File: config.mk
export PLATFORM = asap7
export DESIGN_NAME = stack_controller_flat
export DESIGN_NICKNAME = d
export VERILOG_FILES = /design/src/rtl/stack_controller_pkg.sv /design/src/rtl/stack_controller_if.sv /design/src/rtl/stack_controller_decode.sv /design/src/rtl/stack_controller.sv /design/src/flat_wrapper.sv
export SDC_FILE = /design/constraint.sdc
export NUM_CORES = 1
export LEC_CHECK = 0
export BUFFER_PORTS_ARGS = -buffer_cell BUFx2_ASAP7_75t_R
export CAP_MARGIN = 15
export CORE_ASPECT_RATIO = 1.2
export CORE_MARGIN = 1
export CORE_UTILIZATION = 40
export CORNER = TC
export DETAILED_ROUTE_END_ITERATION = 10
export PLACE_DENSITY_LB_ADDON = 0.08
export SLEW_MARGIN = 20
export SYNTH_ARGS = -nofsm -noshare
export SYNTH_HDL_FRONTEND = slang
export SYNTH_SLANG_ARGS = --single-unit
File: constraint.sdc
# times in ps, capacitances in fF
create_clock -name clk -period 190 [get_ports clk]
set_input_delay 38 -clock clk [delete_from_list [all_inputs] [get_ports clk]]
set_output_delay 38 -clock clk [all_outputs]
set_load 1 [all_outputs]
File: src/rtl/stack_controller_pkg.sv
// Shared encodings for the stack-machine controller: opcodes, ALU functions,
// FSM state encoding and the bundled control word.
package stack_ctrl_pkg;

    localparam logic [2:0] OP_ADD  = 3'b000;
    localparam logic [2:0] OP_SUB  = 3'b001;
    localparam logic [2:0] OP_AND  = 3'b010;
    localparam logic [2:0] OP_NOT  = 3'b011;
    localparam logic [2:0] OP_PUSH = 3'b100;
    localparam logic [2:0] OP_POP  = 3'b101;
    localparam logic [2:0] OP_JMP  = 3'b110;
    localparam logic [2:0] OP_JZ   = 3'b111;

    localparam logic [2:0] ALU_ADD  = 3'b000;
    localparam logic [2:0] ALU_SUB  = 3'b001;
    localparam logic [2:0] ALU_AND  = 3'b010;
    localparam logic [2:0] ALU_NOT  = 3'b011;
    localparam logic [2:0] ALU_PASS = 3'b111;

    typedef enum logic [3:0] {
        S_INIT     = 4'd0,
        S_FETCH    = 4'd1,
        S_DECODE   = 4'd2,
        S_POP_T    = 4'd3,
        S_POP_S    = 4'd4,
        S_WAIT_B   = 4'd5,
        S_LOAD_A   = 4'd6,
        S_TOS      = 4'd7,
        S_EXEC     = 4'd8,
        S_PUSH_RES = 4'd9,
        S_MEM_RD   = 4'd10,
        S_PUSH_MDR = 4'd11,
        S_MEM_WR   = 4'd12,
        S_JMP      = 4'd13,
        S_JZ_EVAL  = 4'd14
    } state_e;

    typedef struct packed {
        logic       pc_src;
        logic       pc_write;
        logic       pc_write_con;
        logic       z;
        logic       mem_sel;
        logic       mem_read;
        logic       mem_write;
        logic       ir_write;
        logic       stack_sel;
        logic       load_a;
        logic       a_sel;
        logic       b_sel;
        logic       push;
        logic       pop;
        logic       tos;
        logic [2:0] alu_op;
        logic       instr_done;
    } ctrl_t;

    function automatic logic is_binary_op(input logic [2:0] op);
        return (op == OP_ADD) || (op == OP_SUB) || (op == OP_AND);
    endfunction

    function automatic logic [2:0] exec_alu_op(input logic [2:0] op);
        case (op)
            OP_SUB:  return ALU_SUB;
            OP_AND:  return ALU_AND;
            OP_NOT:  return ALU_NOT;
            default: return ALU_ADD;
        endcase
    endfunction

endpackage

File: src/rtl/stack_controller_if.sv
// Controller <-> datapath signal bundle. master = controller, slave = datapath.
interface stack_controller_if;

    logic [2:0] opcode;
    logic       alu_zero;
    logic       PCSrc;
    logic       pc_write;
    logic       pc_write_con;
    logic       Z;
    logic       mem_sel;
    logic       Mem_read;
    logic       Mem_write;
    logic       IR_write;
    logic       stack_sel;
    logic       load_A;
    logic       A_sel;
    logic       B_sel;
    logic       push;
    logic       pop;
    logic       tos;
    logic [2:0] ALUOP;
    logic       instr_done;
    logic [3:0] state_dbg;

    modport master (
        input  opcode, alu_zero,
        output PCSrc, pc_write, pc_write_con, Z, mem_sel, Mem_read, Mem_write,
               IR_write, stack_sel, load_A, A_sel, B_sel, push, pop, tos,
               ALUOP, instr_done, state_dbg
    );

    modport slave (
        output opcode, alu_zero,
        input  PCSrc, pc_write, pc_write_con, Z, mem_sel, Mem_read, Mem_write,
               IR_write, stack_sel, load_A, A_sel, B_sel, push, pop, tos,
               ALUOP, instr_done, state_dbg
    );

endinterface

File: src/rtl/stack_controller_decode.sv
// Moore output decode: registered state (plus opcode/alu_zero qualifiers) to
// the full datapath control word. Purely combinational.
module stack_ctrl_decode
    import stack_ctrl_pkg::*;
(
    input  state_e     state,
    input  logic [2:0] opcode,
    input  logic       alu_zero,
    output ctrl_t      ctrl
);

    always_comb begin
        ctrl = '0;
        case (state)
            S_FETCH: begin
                ctrl.mem_read = 1'b1;
                ctrl.ir_write = 1'b1;
                ctrl.alu_op   = ALU_ADD;
                ctrl.pc_write = 1'b1;
            end
            S_POP_T: ctrl.pop = 1'b1;
            S_POP_S: begin
                ctrl.pop    = 1'b1;
                ctrl.load_a = 1'b1;
            end
            S_LOAD_A: ctrl.load_a = 1'b1;
            S_TOS:    ctrl.tos    = 1'b1;
            S_EXEC: begin
                ctrl.a_sel  = 1'b1;
                ctrl.b_sel  = 1'b1;
                ctrl.alu_op = exec_alu_op(opcode);
            end
            S_PUSH_RES: begin
                ctrl.push       = 1'b1;
                ctrl.instr_done = 1'b1;
            end
            S_MEM_RD: begin
                ctrl.mem_sel  = 1'b1;
                ctrl.mem_read = 1'b1;
            end
            // Read stays asserted so MDR remains valid while it is pushed.
            S_PUSH_MDR: begin
                ctrl.mem_sel    = 1'b1;
                ctrl.mem_read   = 1'b1;
                ctrl.stack_sel  = 1'b1;
                ctrl.push       = 1'b1;
                ctrl.instr_done = 1'b1;
            end
            S_MEM_WR: begin
                ctrl.mem_sel    = 1'b1;
                ctrl.mem_write  = 1'b1;
                ctrl.instr_done = 1'b1;
            end
            S_JMP: begin
                ctrl.pc_src     = 1'b1;
                ctrl.pc_write   = 1'b1;
                ctrl.instr_done = 1'b1;
            end
            S_JZ_EVAL: begin
                ctrl.a_sel        = 1'b1;
                ctrl.alu_op       = ALU_PASS;
                ctrl.pc_src       = 1'b1;
                ctrl.pc_write_con = 1'b1;
                ctrl.z            = alu_zero;
                ctrl.instr_done   = 1'b1;
            end
            default: ;
        endcase
    end

endmodule

File: src/rtl/stack_controller.sv
// Multi-cycle control FSM for the 8-bit stack-machine datapath. Holds the
// state register and next-state logic; output decode lives in stack_ctrl_decode.
module stack_controller
    import stack_ctrl_pkg::*;
(
    input  logic               clk,
    input  logic               rst,
    stack_controller_if.master ctrl_if
);

    state_e state_q;
    state_e state_d;
    ctrl_t  ctrl;

    always_ff @(posedge clk or posedge rst) begin
        if (rst) begin
            state_q <= S_INIT;
        end else begin
            state_q <= state_d;
        end
    end

    // IR is held stable by the datapath, so opcode steers every branch directly.
    always_comb begin
        state_d = S_INIT;
        case (state_q)
            S_INIT:   state_d = S_FETCH;
            S_FETCH:  state_d = S_DECODE;
            S_DECODE: begin
                case (ctrl_if.opcode)
                    OP_PUSH: state_d = S_MEM_RD;
                    OP_JMP:  state_d = S_JMP;
                    OP_JZ:   state_d = S_TOS;
                    default: state_d = S_POP_T;
                endcase
            end
            S_POP_T:  state_d = is_binary_op(ctrl_if.opcode) ? S_POP_S : S_LOAD_A;
            S_POP_S:  state_d = S_WAIT_B;
            S_WAIT_B: state_d = S_EXEC;
            S_LOAD_A: begin
                case (ctrl_if.opcode)
                    OP_NOT:  state_d = S_EXEC;
                    OP_POP:  state_d = S_MEM_WR;
                    OP_JZ:   state_d = S_JZ_EVAL;
                    default: state_d = S_INIT;
                endcase
            end
            S_TOS:      state_d = S_LOAD_A;
            S_EXEC:     state_d = S_PUSH_RES;
            S_MEM_RD:   state_d = S_PUSH_MDR;
            S_PUSH_RES,
            S_PUSH_MDR,
            S_MEM_WR,
            S_JMP,
            S_JZ_EVAL:  state_d = S_FETCH;
            default:    state_d = S_INIT;
        endcase
    end

    stack_ctrl_decode u_decode (
        .state    (state_q),
        .opcode   (ctrl_if.opcode),
        .alu_zero (ctrl_if.alu_zero),
        .ctrl     (ctrl)
    );

    assign ctrl_if.PCSrc        = ctrl.pc_src;
    assign ctrl_if.pc_write     = ctrl.pc_write;
    assign ctrl_if.pc_write_con = ctrl.pc_write_con;
    assign ctrl_if.Z            = ctrl.z;
    assign ctrl_if.mem_sel      = ctrl.mem_sel;
    assign ctrl_if.Mem_read     = ctrl.mem_read;
    assign ctrl_if.Mem_write    = ctrl.mem_write;
    assign ctrl_if.IR_write     = ctrl.ir_write;
    assign ctrl_if.stack_sel    = ctrl.stack_sel;
    assign ctrl_if.load_A       = ctrl.load_a;
    assign ctrl_if.A_sel        = ctrl.a_sel;
    assign ctrl_if.B_sel        = ctrl.b_sel;
    assign ctrl_if.push         = ctrl.push;
    assign ctrl_if.pop          = ctrl.pop;
    assign ctrl_if.tos          = ctrl.tos;
    assign ctrl_if.ALUOP        = ctrl.alu_op;
    assign ctrl_if.instr_done   = ctrl.instr_done;
    assign ctrl_if.state_dbg    = state_q;

endmodule

File: src/flat_wrapper.sv
// flat-port wrapper written by rule: the top's interface ports become plain ports
module stack_controller_flat import stack_ctrl_pkg::*;
  (clk, rst, ctrl_if_opcode, ctrl_if_alu_zero, ctrl_if_PCSrc, ctrl_if_pc_write, ctrl_if_pc_write_con, ctrl_if_Z, ctrl_if_mem_sel, ctrl_if_Mem_read, ctrl_if_Mem_write, ctrl_if_IR_write, ctrl_if_stack_sel, ctrl_if_load_A, ctrl_if_A_sel, ctrl_if_B_sel, ctrl_if_push, ctrl_if_pop, ctrl_if_tos, ctrl_if_ALUOP, ctrl_if_instr_done, ctrl_if_state_dbg);
  stack_controller_if ctrl_if_i ();
  input  logic clk;
  input  logic rst;
  input wire logic [$bits(ctrl_if_i.opcode)-1:0] ctrl_if_opcode;
  input wire logic [$bits(ctrl_if_i.alu_zero)-1:0] ctrl_if_alu_zero;
  output wire logic [$bits(ctrl_if_i.PCSrc)-1:0] ctrl_if_PCSrc;
  output wire logic [$bits(ctrl_if_i.pc_write)-1:0] ctrl_if_pc_write;
  output wire logic [$bits(ctrl_if_i.pc_write_con)-1:0] ctrl_if_pc_write_con;
  output wire logic [$bits(ctrl_if_i.Z)-1:0] ctrl_if_Z;
  output wire logic [$bits(ctrl_if_i.mem_sel)-1:0] ctrl_if_mem_sel;
  output wire logic [$bits(ctrl_if_i.Mem_read)-1:0] ctrl_if_Mem_read;
  output wire logic [$bits(ctrl_if_i.Mem_write)-1:0] ctrl_if_Mem_write;
  output wire logic [$bits(ctrl_if_i.IR_write)-1:0] ctrl_if_IR_write;
  output wire logic [$bits(ctrl_if_i.stack_sel)-1:0] ctrl_if_stack_sel;
  output wire logic [$bits(ctrl_if_i.load_A)-1:0] ctrl_if_load_A;
  output wire logic [$bits(ctrl_if_i.A_sel)-1:0] ctrl_if_A_sel;
  output wire logic [$bits(ctrl_if_i.B_sel)-1:0] ctrl_if_B_sel;
  output wire logic [$bits(ctrl_if_i.push)-1:0] ctrl_if_push;
  output wire logic [$bits(ctrl_if_i.pop)-1:0] ctrl_if_pop;
  output wire logic [$bits(ctrl_if_i.tos)-1:0] ctrl_if_tos;
  output wire logic [$bits(ctrl_if_i.ALUOP)-1:0] ctrl_if_ALUOP;
  output wire logic [$bits(ctrl_if_i.instr_done)-1:0] ctrl_if_instr_done;
  output wire logic [$bits(ctrl_if_i.state_dbg)-1:0] ctrl_if_state_dbg;
  assign ctrl_if_i.opcode = ctrl_if_opcode;
  assign ctrl_if_i.alu_zero = ctrl_if_alu_zero;
  assign ctrl_if_PCSrc = ctrl_if_i.PCSrc;
  assign ctrl_if_pc_write = ctrl_if_i.pc_write;
  assign ctrl_if_pc_write_con = ctrl_if_i.pc_write_con;
  assign ctrl_if_Z = ctrl_if_i.Z;
  assign ctrl_if_mem_sel = ctrl_if_i.mem_sel;
  assign ctrl_if_Mem_read = ctrl_if_i.Mem_read;
  assign ctrl_if_Mem_write = ctrl_if_i.Mem_write;
  assign ctrl_if_IR_write = ctrl_if_i.IR_write;
  assign ctrl_if_stack_sel = ctrl_if_i.stack_sel;
  assign ctrl_if_load_A = ctrl_if_i.load_A;
  assign ctrl_if_A_sel = ctrl_if_i.A_sel;
  assign ctrl_if_B_sel = ctrl_if_i.B_sel;
  assign ctrl_if_push = ctrl_if_i.push;
  assign ctrl_if_pop = ctrl_if_i.pop;
  assign ctrl_if_tos = ctrl_if_i.tos;
  assign ctrl_if_ALUOP = ctrl_if_i.ALUOP;
  assign ctrl_if_instr_done = ctrl_if_i.instr_done;
  assign ctrl_if_state_dbg = ctrl_if_i.state_dbg;
  stack_controller u_core (.clk(clk), .rst(rst), .ctrl_if(ctrl_if_i));
endmodule
## After elaboration in Yosys (flattened, before gate mapping)

Index checks and enable logic that the tools add are counted.

- Equal/unequal tests: 21
- Multiplexer cells: 21
- Reductions and logical operators: 14

Operators with widths:

| operator | count |
|---|---|
| 4-bit one-hot mux with 10 select lines | 1 |
| 4-bit equality test (second input constant) | 7 |
| 4-bit one-hot mux with 3 select lines | 2 |
| 4-bit by 3-bit equality test with 1-bit output (second input constant) | 4 |
| 1-bit two-way mux | 14 |
| 3-bit equality test (second input constant) | 4 |
| 2-bit OR reduction | 6 |
| 4-bit by 2-bit equality test with 1-bit output (second input constant) | 2 |
| 3-bit by 2-bit equality test with 1-bit output (second input constant) | 2 |
| 2-bit one-hot mux with 3 select lines | 1 |
| 3-bit one-hot mux with 2 select lines | 1 |
| 3-bit OR reduction | 2 |
| 6-bit OR reduction | 1 |
| 5-bit OR reduction | 1 |
| 4-bit by 1-bit equality test with 1-bit output (second input constant) | 1 |
| 4-bit zero test | 1 |
| 2-bit two-way mux | 2 |
| 3-bit by 1-bit equality test with 1-bit output (second input constant) | 1 |
| 3-bit zero test | 1 |
| 1-bit logical OR | 2 |

- Register bits: 4
- Bits of input ports: 6
- Logic and storage cells: 57

## Longest topological paths before layout

- Depth after elaboration: 5
- Mapped depth: 5
- Depth with buffers taken out: 4

## Hierarchy

From an unflattened synthesis, not the netlist that was laid out.

- Cells, all modules: 84
- Area, all modules: 9.040 um^2

Modules (own cells, without submodules):

| module | instances | cells each | area each (um^2) | sequential area each (um^2) |
|---|---|---|---|---|
| stack_controller | 1 | 42 | 5.016 | 1.516 |
| stack_ctrl_decode | 1 | 42 | 4.024 | 0.000 |

## Worst setup path before layout

No wires, ideal clock.

- Kind: reg2out
- From: register u_core.state_q[2] (netlist: u_core.ctrl_if.state_dbg[2])
- To: output port ctrl_if_ALUOP[0]
- Arrival time: 182.4 ps
- Slack: -30.4 ps
- Cell stages (with the launch flop): 5
- Path buffers: 0
- Path through: DFFASRHQNx1 > AND2x4 > AND3x4 > AND2x2 > AO21x1

- Cells in the longest elaborated chain, start to end: 2
- Elaborated cells on any way between the ends: 3
- Those cells by class: 2 x eq/ne; 1 x mux

RTL lines:

| element | RTL line | text |
|---|---|---|
| start: declaration | stack_controller.sv:11 | `state_e state_q;` |
| start signal: assignment | stack_controller.sv:19 | `state_q <= state_d;` |
| 4-bit equality test | stack_controller_decode.sv:14 | `case (state)` |
| 3-bit one-hot mux with 2 select lines (*) | stack_controller_decode.sv:14 |  |
| end: declaration | flat_wrapper.sv:24 | `output wire logic [$bits(ctrl_if_i.ALUOP)-1:0] ctrl_if_ALUOP;` |

Mark *: on every way between the ends. The rest lies on a longest branch, timed or not.

## Final worst setup path

- From: register u_core.state_q[0] (netlist: u_core.ctrl_if.state_dbg[0])
- To: output port ctrl_if_pop

- Cells in the longest elaborated chain, start to end: 3
- Elaborated cells on any way between the ends: 4
- Those cells by class: 2 x eq/ne; 1 x mux; 1 x reduce/logical

RTL lines:

| element | RTL line | text |
|---|---|---|
| 4-bit by 2-bit equality test with 1-bit output or 4-bit by 3-bit equality test with 1-bit output (tied branches) | stack_controller_decode.sv:14 |  |
| 2-bit OR reduction (no line) (*) | n/a |  |
| 1-bit two-way mux (*) | stack_controller_decode.sv:14 |  |
| end: declaration | flat_wrapper.sv:22 | `output wire logic [$bits(ctrl_if_i.pop)-1:0] ctrl_if_pop;` |

Marks and branches as above.

==> impl_metrics.xml <==
<?xml version="1.0" encoding="UTF-8"?>
<metrics>
  <group name="clock_tree">
    <metric name="cts.htree.levels" unit="">1</metric>
    <metric name="clkSinkCount" unit="">4</metric>
    <metric name="cts.reportedPaths.clkPinSlew" unit="ps">11</metric>
    <metric name="max-clock-path-buffers" unit="">2</metric>
    <metric name="clock_tree_from_tritoncts" unit="">built</metric>
    <metric name="cts_buffers" unit="">3</metric>
    <metric name="postCtsHoldBufs" unit="">0</metric>
    <metric name="worst_skew_pair.late_latency" unit="ps">35</metric>
    <metric name="clk_tree_root_cell" unit="">BUFx2_ASAP7_75t_R</metric>
  </group>
  <group name="placement">
    <metric name="globalplace.congestion" unit="">0.5275</metric>
    <metric name="detailed_place_hpwl" unit="µm">165.4</metric>
    <metric name="total_placed_instance_area" unit="µm²">12.31</metric>
    <metric name="portBuffers" unit="">28</metric>
  </group>
  <group name="sta">
    <metric name="setup_viol_count_final" unit="">27</metric>
    <metric name="tightest_slew" unit="ps">49.51</metric>
    <metric name="period_minus_slack" unit="ps">261.6</metric>
    <metric name="max-slew-margin-rel" unit="%">84.53</metric>
    <metric name="achievable-frequency" unit="MHz">3823</metric>
    <metric name="final.hold.worst_slack" unit="ps">8.186</metric>
    <metric name="timing_max_transition_violations_final" unit="">0</metric>
    <metric name="tcrit_tclk_final" unit="%">137.7</metric>
    <metric name="final_hold_viol_count" unit="">0</metric>
    <metric name="clock_skew" unit="ps">1.868</metric>
    <metric name="postLayoutSetupSlackWorst" unit="ps">-71.56</metric>
    <metric name="unrepaired_setup_endpoints_after_global_routing" unit="">yes</metric>
  </group>
  <group name="route">
    <metric name="totalWireLength" unit="µm">256</metric>
    <metric name="drt_first_pass_iters" unit="">2</metric>
    <metric name="ant_nets" unit="">0</metric>
    <metric name="drt_iter0_markers" unit="">7</metric>
    <metric name="routed_wire_length_per_instance" unit="µm">1.524</metric>
    <metric name="drcViolationCount" unit="">0</metric>
    <metric name="route.detailed.vias_per_inst" unit="">5.577</metric>
    <metric name="dr_total_vias" unit="">937</metric>
  </group>
  <group name="logic_synthesis">
    <metric name="postSynth.topFlopCell" unit="">DFFASRHQNx1_ASAP7_75t_R</metric>
    <metric name="post_synth_instance_area" unit="µm²">8.092</metric>
    <metric name="synth.distinct_cells" unit="">33</metric>
    <metric name="synthArstFlopShare" unit="%">100.0</metric>
    <metric name="synth.yosys.seq_area_share" unit="%">18.74</metric>
    <metric name="postSynthRegisterBits" unit="">4</metric>
    <metric name="synthesis.instances" unit="">70</metric>
    <metric name="synth_warnings" unit="">1</metric>
    <metric name="synth.cells.most_frequent" unit="">7 x AND2x2_ASAP7_75t_R, 7 x AND3x1_ASAP7_75t_R, 7 x AO21x1_ASAP7_75t_R, 5 x INVx1_ASAP7_75t_R</metric>
    <metric name="post_synth_main_area_contributors" unit="">DFFASRHQNx1_ASAP7_75t_R 19%, AND2x2_ASAP7_75t_R 7.6%, AND3x1_ASAP7_75t_R 7.6%</metric>
    <metric name="synth_area_per_cell" unit="µm²">0.1156</metric>
    <metric name="synth_top_cell_by_area" unit="">DFFASRHQNx1_ASAP7_75t_R</metric>
    <metric name="synth_top_area_share" unit="%">18.74</metric>
  </group>
  <group name="pwr">
    <metric name="peakVddDrop" unit="mV">13.46</metric>
    <metric name="power.density" unit="nW/µm²">34070</metric>
    <metric name="power.leakage" unit="nW">18.48</metric>
    <metric name="power" unit="µW">544.4</metric>
  </group>
  <group name="critical_path">
    <metric name="timing.critical_path.from_type" unit="">register</metric>
    <metric name="cp_data_required_time" unit="ps">152</metric>
    <metric name="path_class" unit="">register to output port</metric>
    <metric name="crit_chain" unit="">BUFx6f, AND3x4, AO21x1, AND2x2, BUFx3</metric>
    <metric name="critical_path_arrival" unit="ps">224</metric>
    <metric name="worst-r2r-setup-slack" unit="ps">-49</metric>
    <metric name="critical_path.endpoint_type" unit="">output port</metric>
    <metric name="startpoint" unit="">u_core.ctrl_if.state_dbg[0]$_DFF_PP0_</metric>
    <metric name="worstRegToRegCells" unit="">6</metric>
    <metric name="max_stage_delay" unit="ps">65</metric>
    <metric name="reg2reg_from" unit="">u_core.ctrl_if.state_dbg[3]$_DFF_PP0_</metric>
    <metric name="critPathMaxFanout" unit="">7</metric>
    <metric name="cp_slowest_cell" unit="">DFFASRHQNx1_ASAP7_75t_R</metric>
  </group>
  <group name="floorplan">
    <metric name="core_area" unit="µm²">18.59</metric>
    <metric name="design.portCount" unit="">29</metric>
    <metric name="dieWidth" unit="µm">6.105</metric>
    <metric name="die_y" unit="µm">6.926</metric>
    <metric name="rows" unit="">17</metric>
    <metric name="dieArea" unit="µm²">42.28</metric>
    <metric name="initial_core_util" unit="%">43.53</metric>
  </group>
  <group name="global_routing">
    <metric name="maximum_number_of_pins_on_one_net_before_global_route_repair" unit="">12</metric>
    <metric name="grt-ovfl-total" unit="">0</metric>
    <metric name="grt.total_usage" unit="%">7.090</metric>
    <metric name="grt_pass1_vias" unit="">873</metric>
    <metric name="grt_pass1_wl" unit="µm">373</metric>
  </group>
  <group name="status">
    <metric name="failed_checks" unit="">negative setup slack</metric>
    <metric name="status" unit="">finished with violations</metric>
  </group>
  <group name="cells_and_area">
    <metric name="design_area" unit="µm²">15.98</metric>
    <metric name="n_antenna_cell" unit="">0</metric>
    <metric name="layout.filler_cells" unit="">88</metric>
    <metric name="number_of_flip_flops_under_the_largest_register_name" unit="">4</metric>
    <metric name="area.growth.synth_to_final" unit="%">97.48</metric>
    <metric name="area_of_the_multi_input_gates" unit="µm²">6.080</metric>
    <metric name="proportion_of_layout_cells_with_a_drive_suffix_above_1" unit="%">72.39</metric>
    <metric name="design.final.nets" unit="">142</metric>
    <metric name="final-seq-area" unit="µm²">1.516</metric>
  </group>
  <group name="worst_hold_path">
    <metric name="hold_path_class" unit="">input port to async pin</metric>
  </group>
  <group name="run">
    <metric name="cap_violations" unit="">0</metric>
  </group>
</metrics>
==> metal layers <==
metal	GRT usage (%)	up-vias	wire length, µm
M1	-	362	-
M2	11.85	498	74
M3	15.35	58	135
M4	2.731	19	27
M5	4.356	0	18
M6	0	0	0
M7	0	-	0
==> logic make-up after synthesis <==
logic type | synth area share (%)
buffers and inverters | 16.58
other | 0.5405
AND/OR/NAND/NOR | 36.40
flip-flops | 18.74
AO/OA/AOI/OAI | 23.60
XOR/XNOR | 4.144
==> worst max-delay path: cells and delay by family, from the launching register on <==
kind / cells / cell delay [ps]
flip-flops: 1 / 65
AND/OR/NAND/NOR: 2 / 49
buffers and inverters: 2 / 47
AO/OA/AOI/OAI: 1 / 26
==> cell usage in the layout, fill, tap and decap left out <==
master	n
BUFx3_ASAP7_75t_R	36
BUFx6f_ASAP7_75t_R	17
BUFx2_ASAP7_75t_R	14
AO21x1_ASAP7_75t_R	7
AND3x4_ASAP7_75t_R	5
AND2x4_ASAP7_75t_R	5
INVx1_ASAP7_75t_R	5
OR3x1_ASAP7_75t_R	4
DFFASRHQNx1_ASAP7_75t_R	4
TIEHIx1_ASAP7_75t_R	4
AND2x2_ASAP7_75t_R	3
AND3x1_ASAP7_75t_R	3
OR2x2_ASAP7_75t_R	3
NAND2x1_ASAP7_75t_R	3
INVx4_ASAP7_75t_R	2
NOR2x1_ASAP7_75t_R	2
AO221x2_ASAP7_75t_R	2
OA21x2_ASAP7_75t_R	2
INVx2_ASAP7_75t_R	1
INVx6_ASAP7_75t_R	1
AND5x2_ASAP7_75t_R	1
AND3x2_ASAP7_75t_R	1
XNOR2x2_ASAP7_75t_R	1
AO22x2_ASAP7_75t_R	1
AND4x1_ASAP7_75t_R	1
OA22x2_ASAP7_75t_R	1
XNOR2x1_ASAP7_75t_R	1
AO32x1_ASAP7_75t_R	1
AOI21x1_ASAP7_75t_R	1
AO221x1_ASAP7_75t_R	1
OA211x2_ASAP7_75t_R	1
==> worst paths after layout <==
| kind | endpoint |
|---|---|
| worst min register to register | u_core.ctrl_if.state_dbg[1]$_DFF_PP0_ |
| min in group clk | u_core.ctrl_if.state_dbg[2]$_DFF_PP0_ |
| max in group asynchronous | u_core.ctrl_if.state_dbg[0]$_DFF_PP0_ |
| worst max-delay path | ctrl_if_pop |
| worst max register to register | u_core.ctrl_if.state_dbg[2]$_DFF_PP0_ |
| worst min-delay path | u_core.ctrl_if.state_dbg[2]$_DFF_PP0_ |
==> metrics by stage <==
step	setup WS [ps]	TNS (ps)	util (%)	instances
after global placement	-36.34	-521.5	66.20	144
after CTS	-68.76	-1318	80.39	161
after floorplan	-29.54	-276.2	-	73
final	-71.56	-1430	85.96	168
after global routing	-79.56	-1570	85.96	168
after detailed placement	-37.64	-537.8	66.20	144
==> where the power goes <==
part / internal (mW) / switching, mW
logic: 0.293 / 0.176
registers: 0.0394 / 0.00974
clock network: 0.0159 / 0.0103
==> repair_timing <==
item | in CTS | in global routing
gates resized for setup | 33 | 11
gates cloned | 0 | 1
pin swaps | 5 | 6
setup endpoints to repair | 26 | 27
hold endpoints to repair | 0 | 0
setup buffers | 15 | 10
==> final cells by class <==
| class | instances | share of cell area (%) |
|---|---|---|
| Clock buffer | 3 | 1.369 |
| Inverter | 9 | 3.558 |
| Multi-Input combinational cell | 50 | 38.05 |
| Sequential cell | 4 | 9.489 |
| Tap cell | 34 | 6.204 |
| Tie cell | 4 | 1.095 |
| Timing Repair Buffer | 64 | 40.24 |
Power figures use the tool's default switching activity.
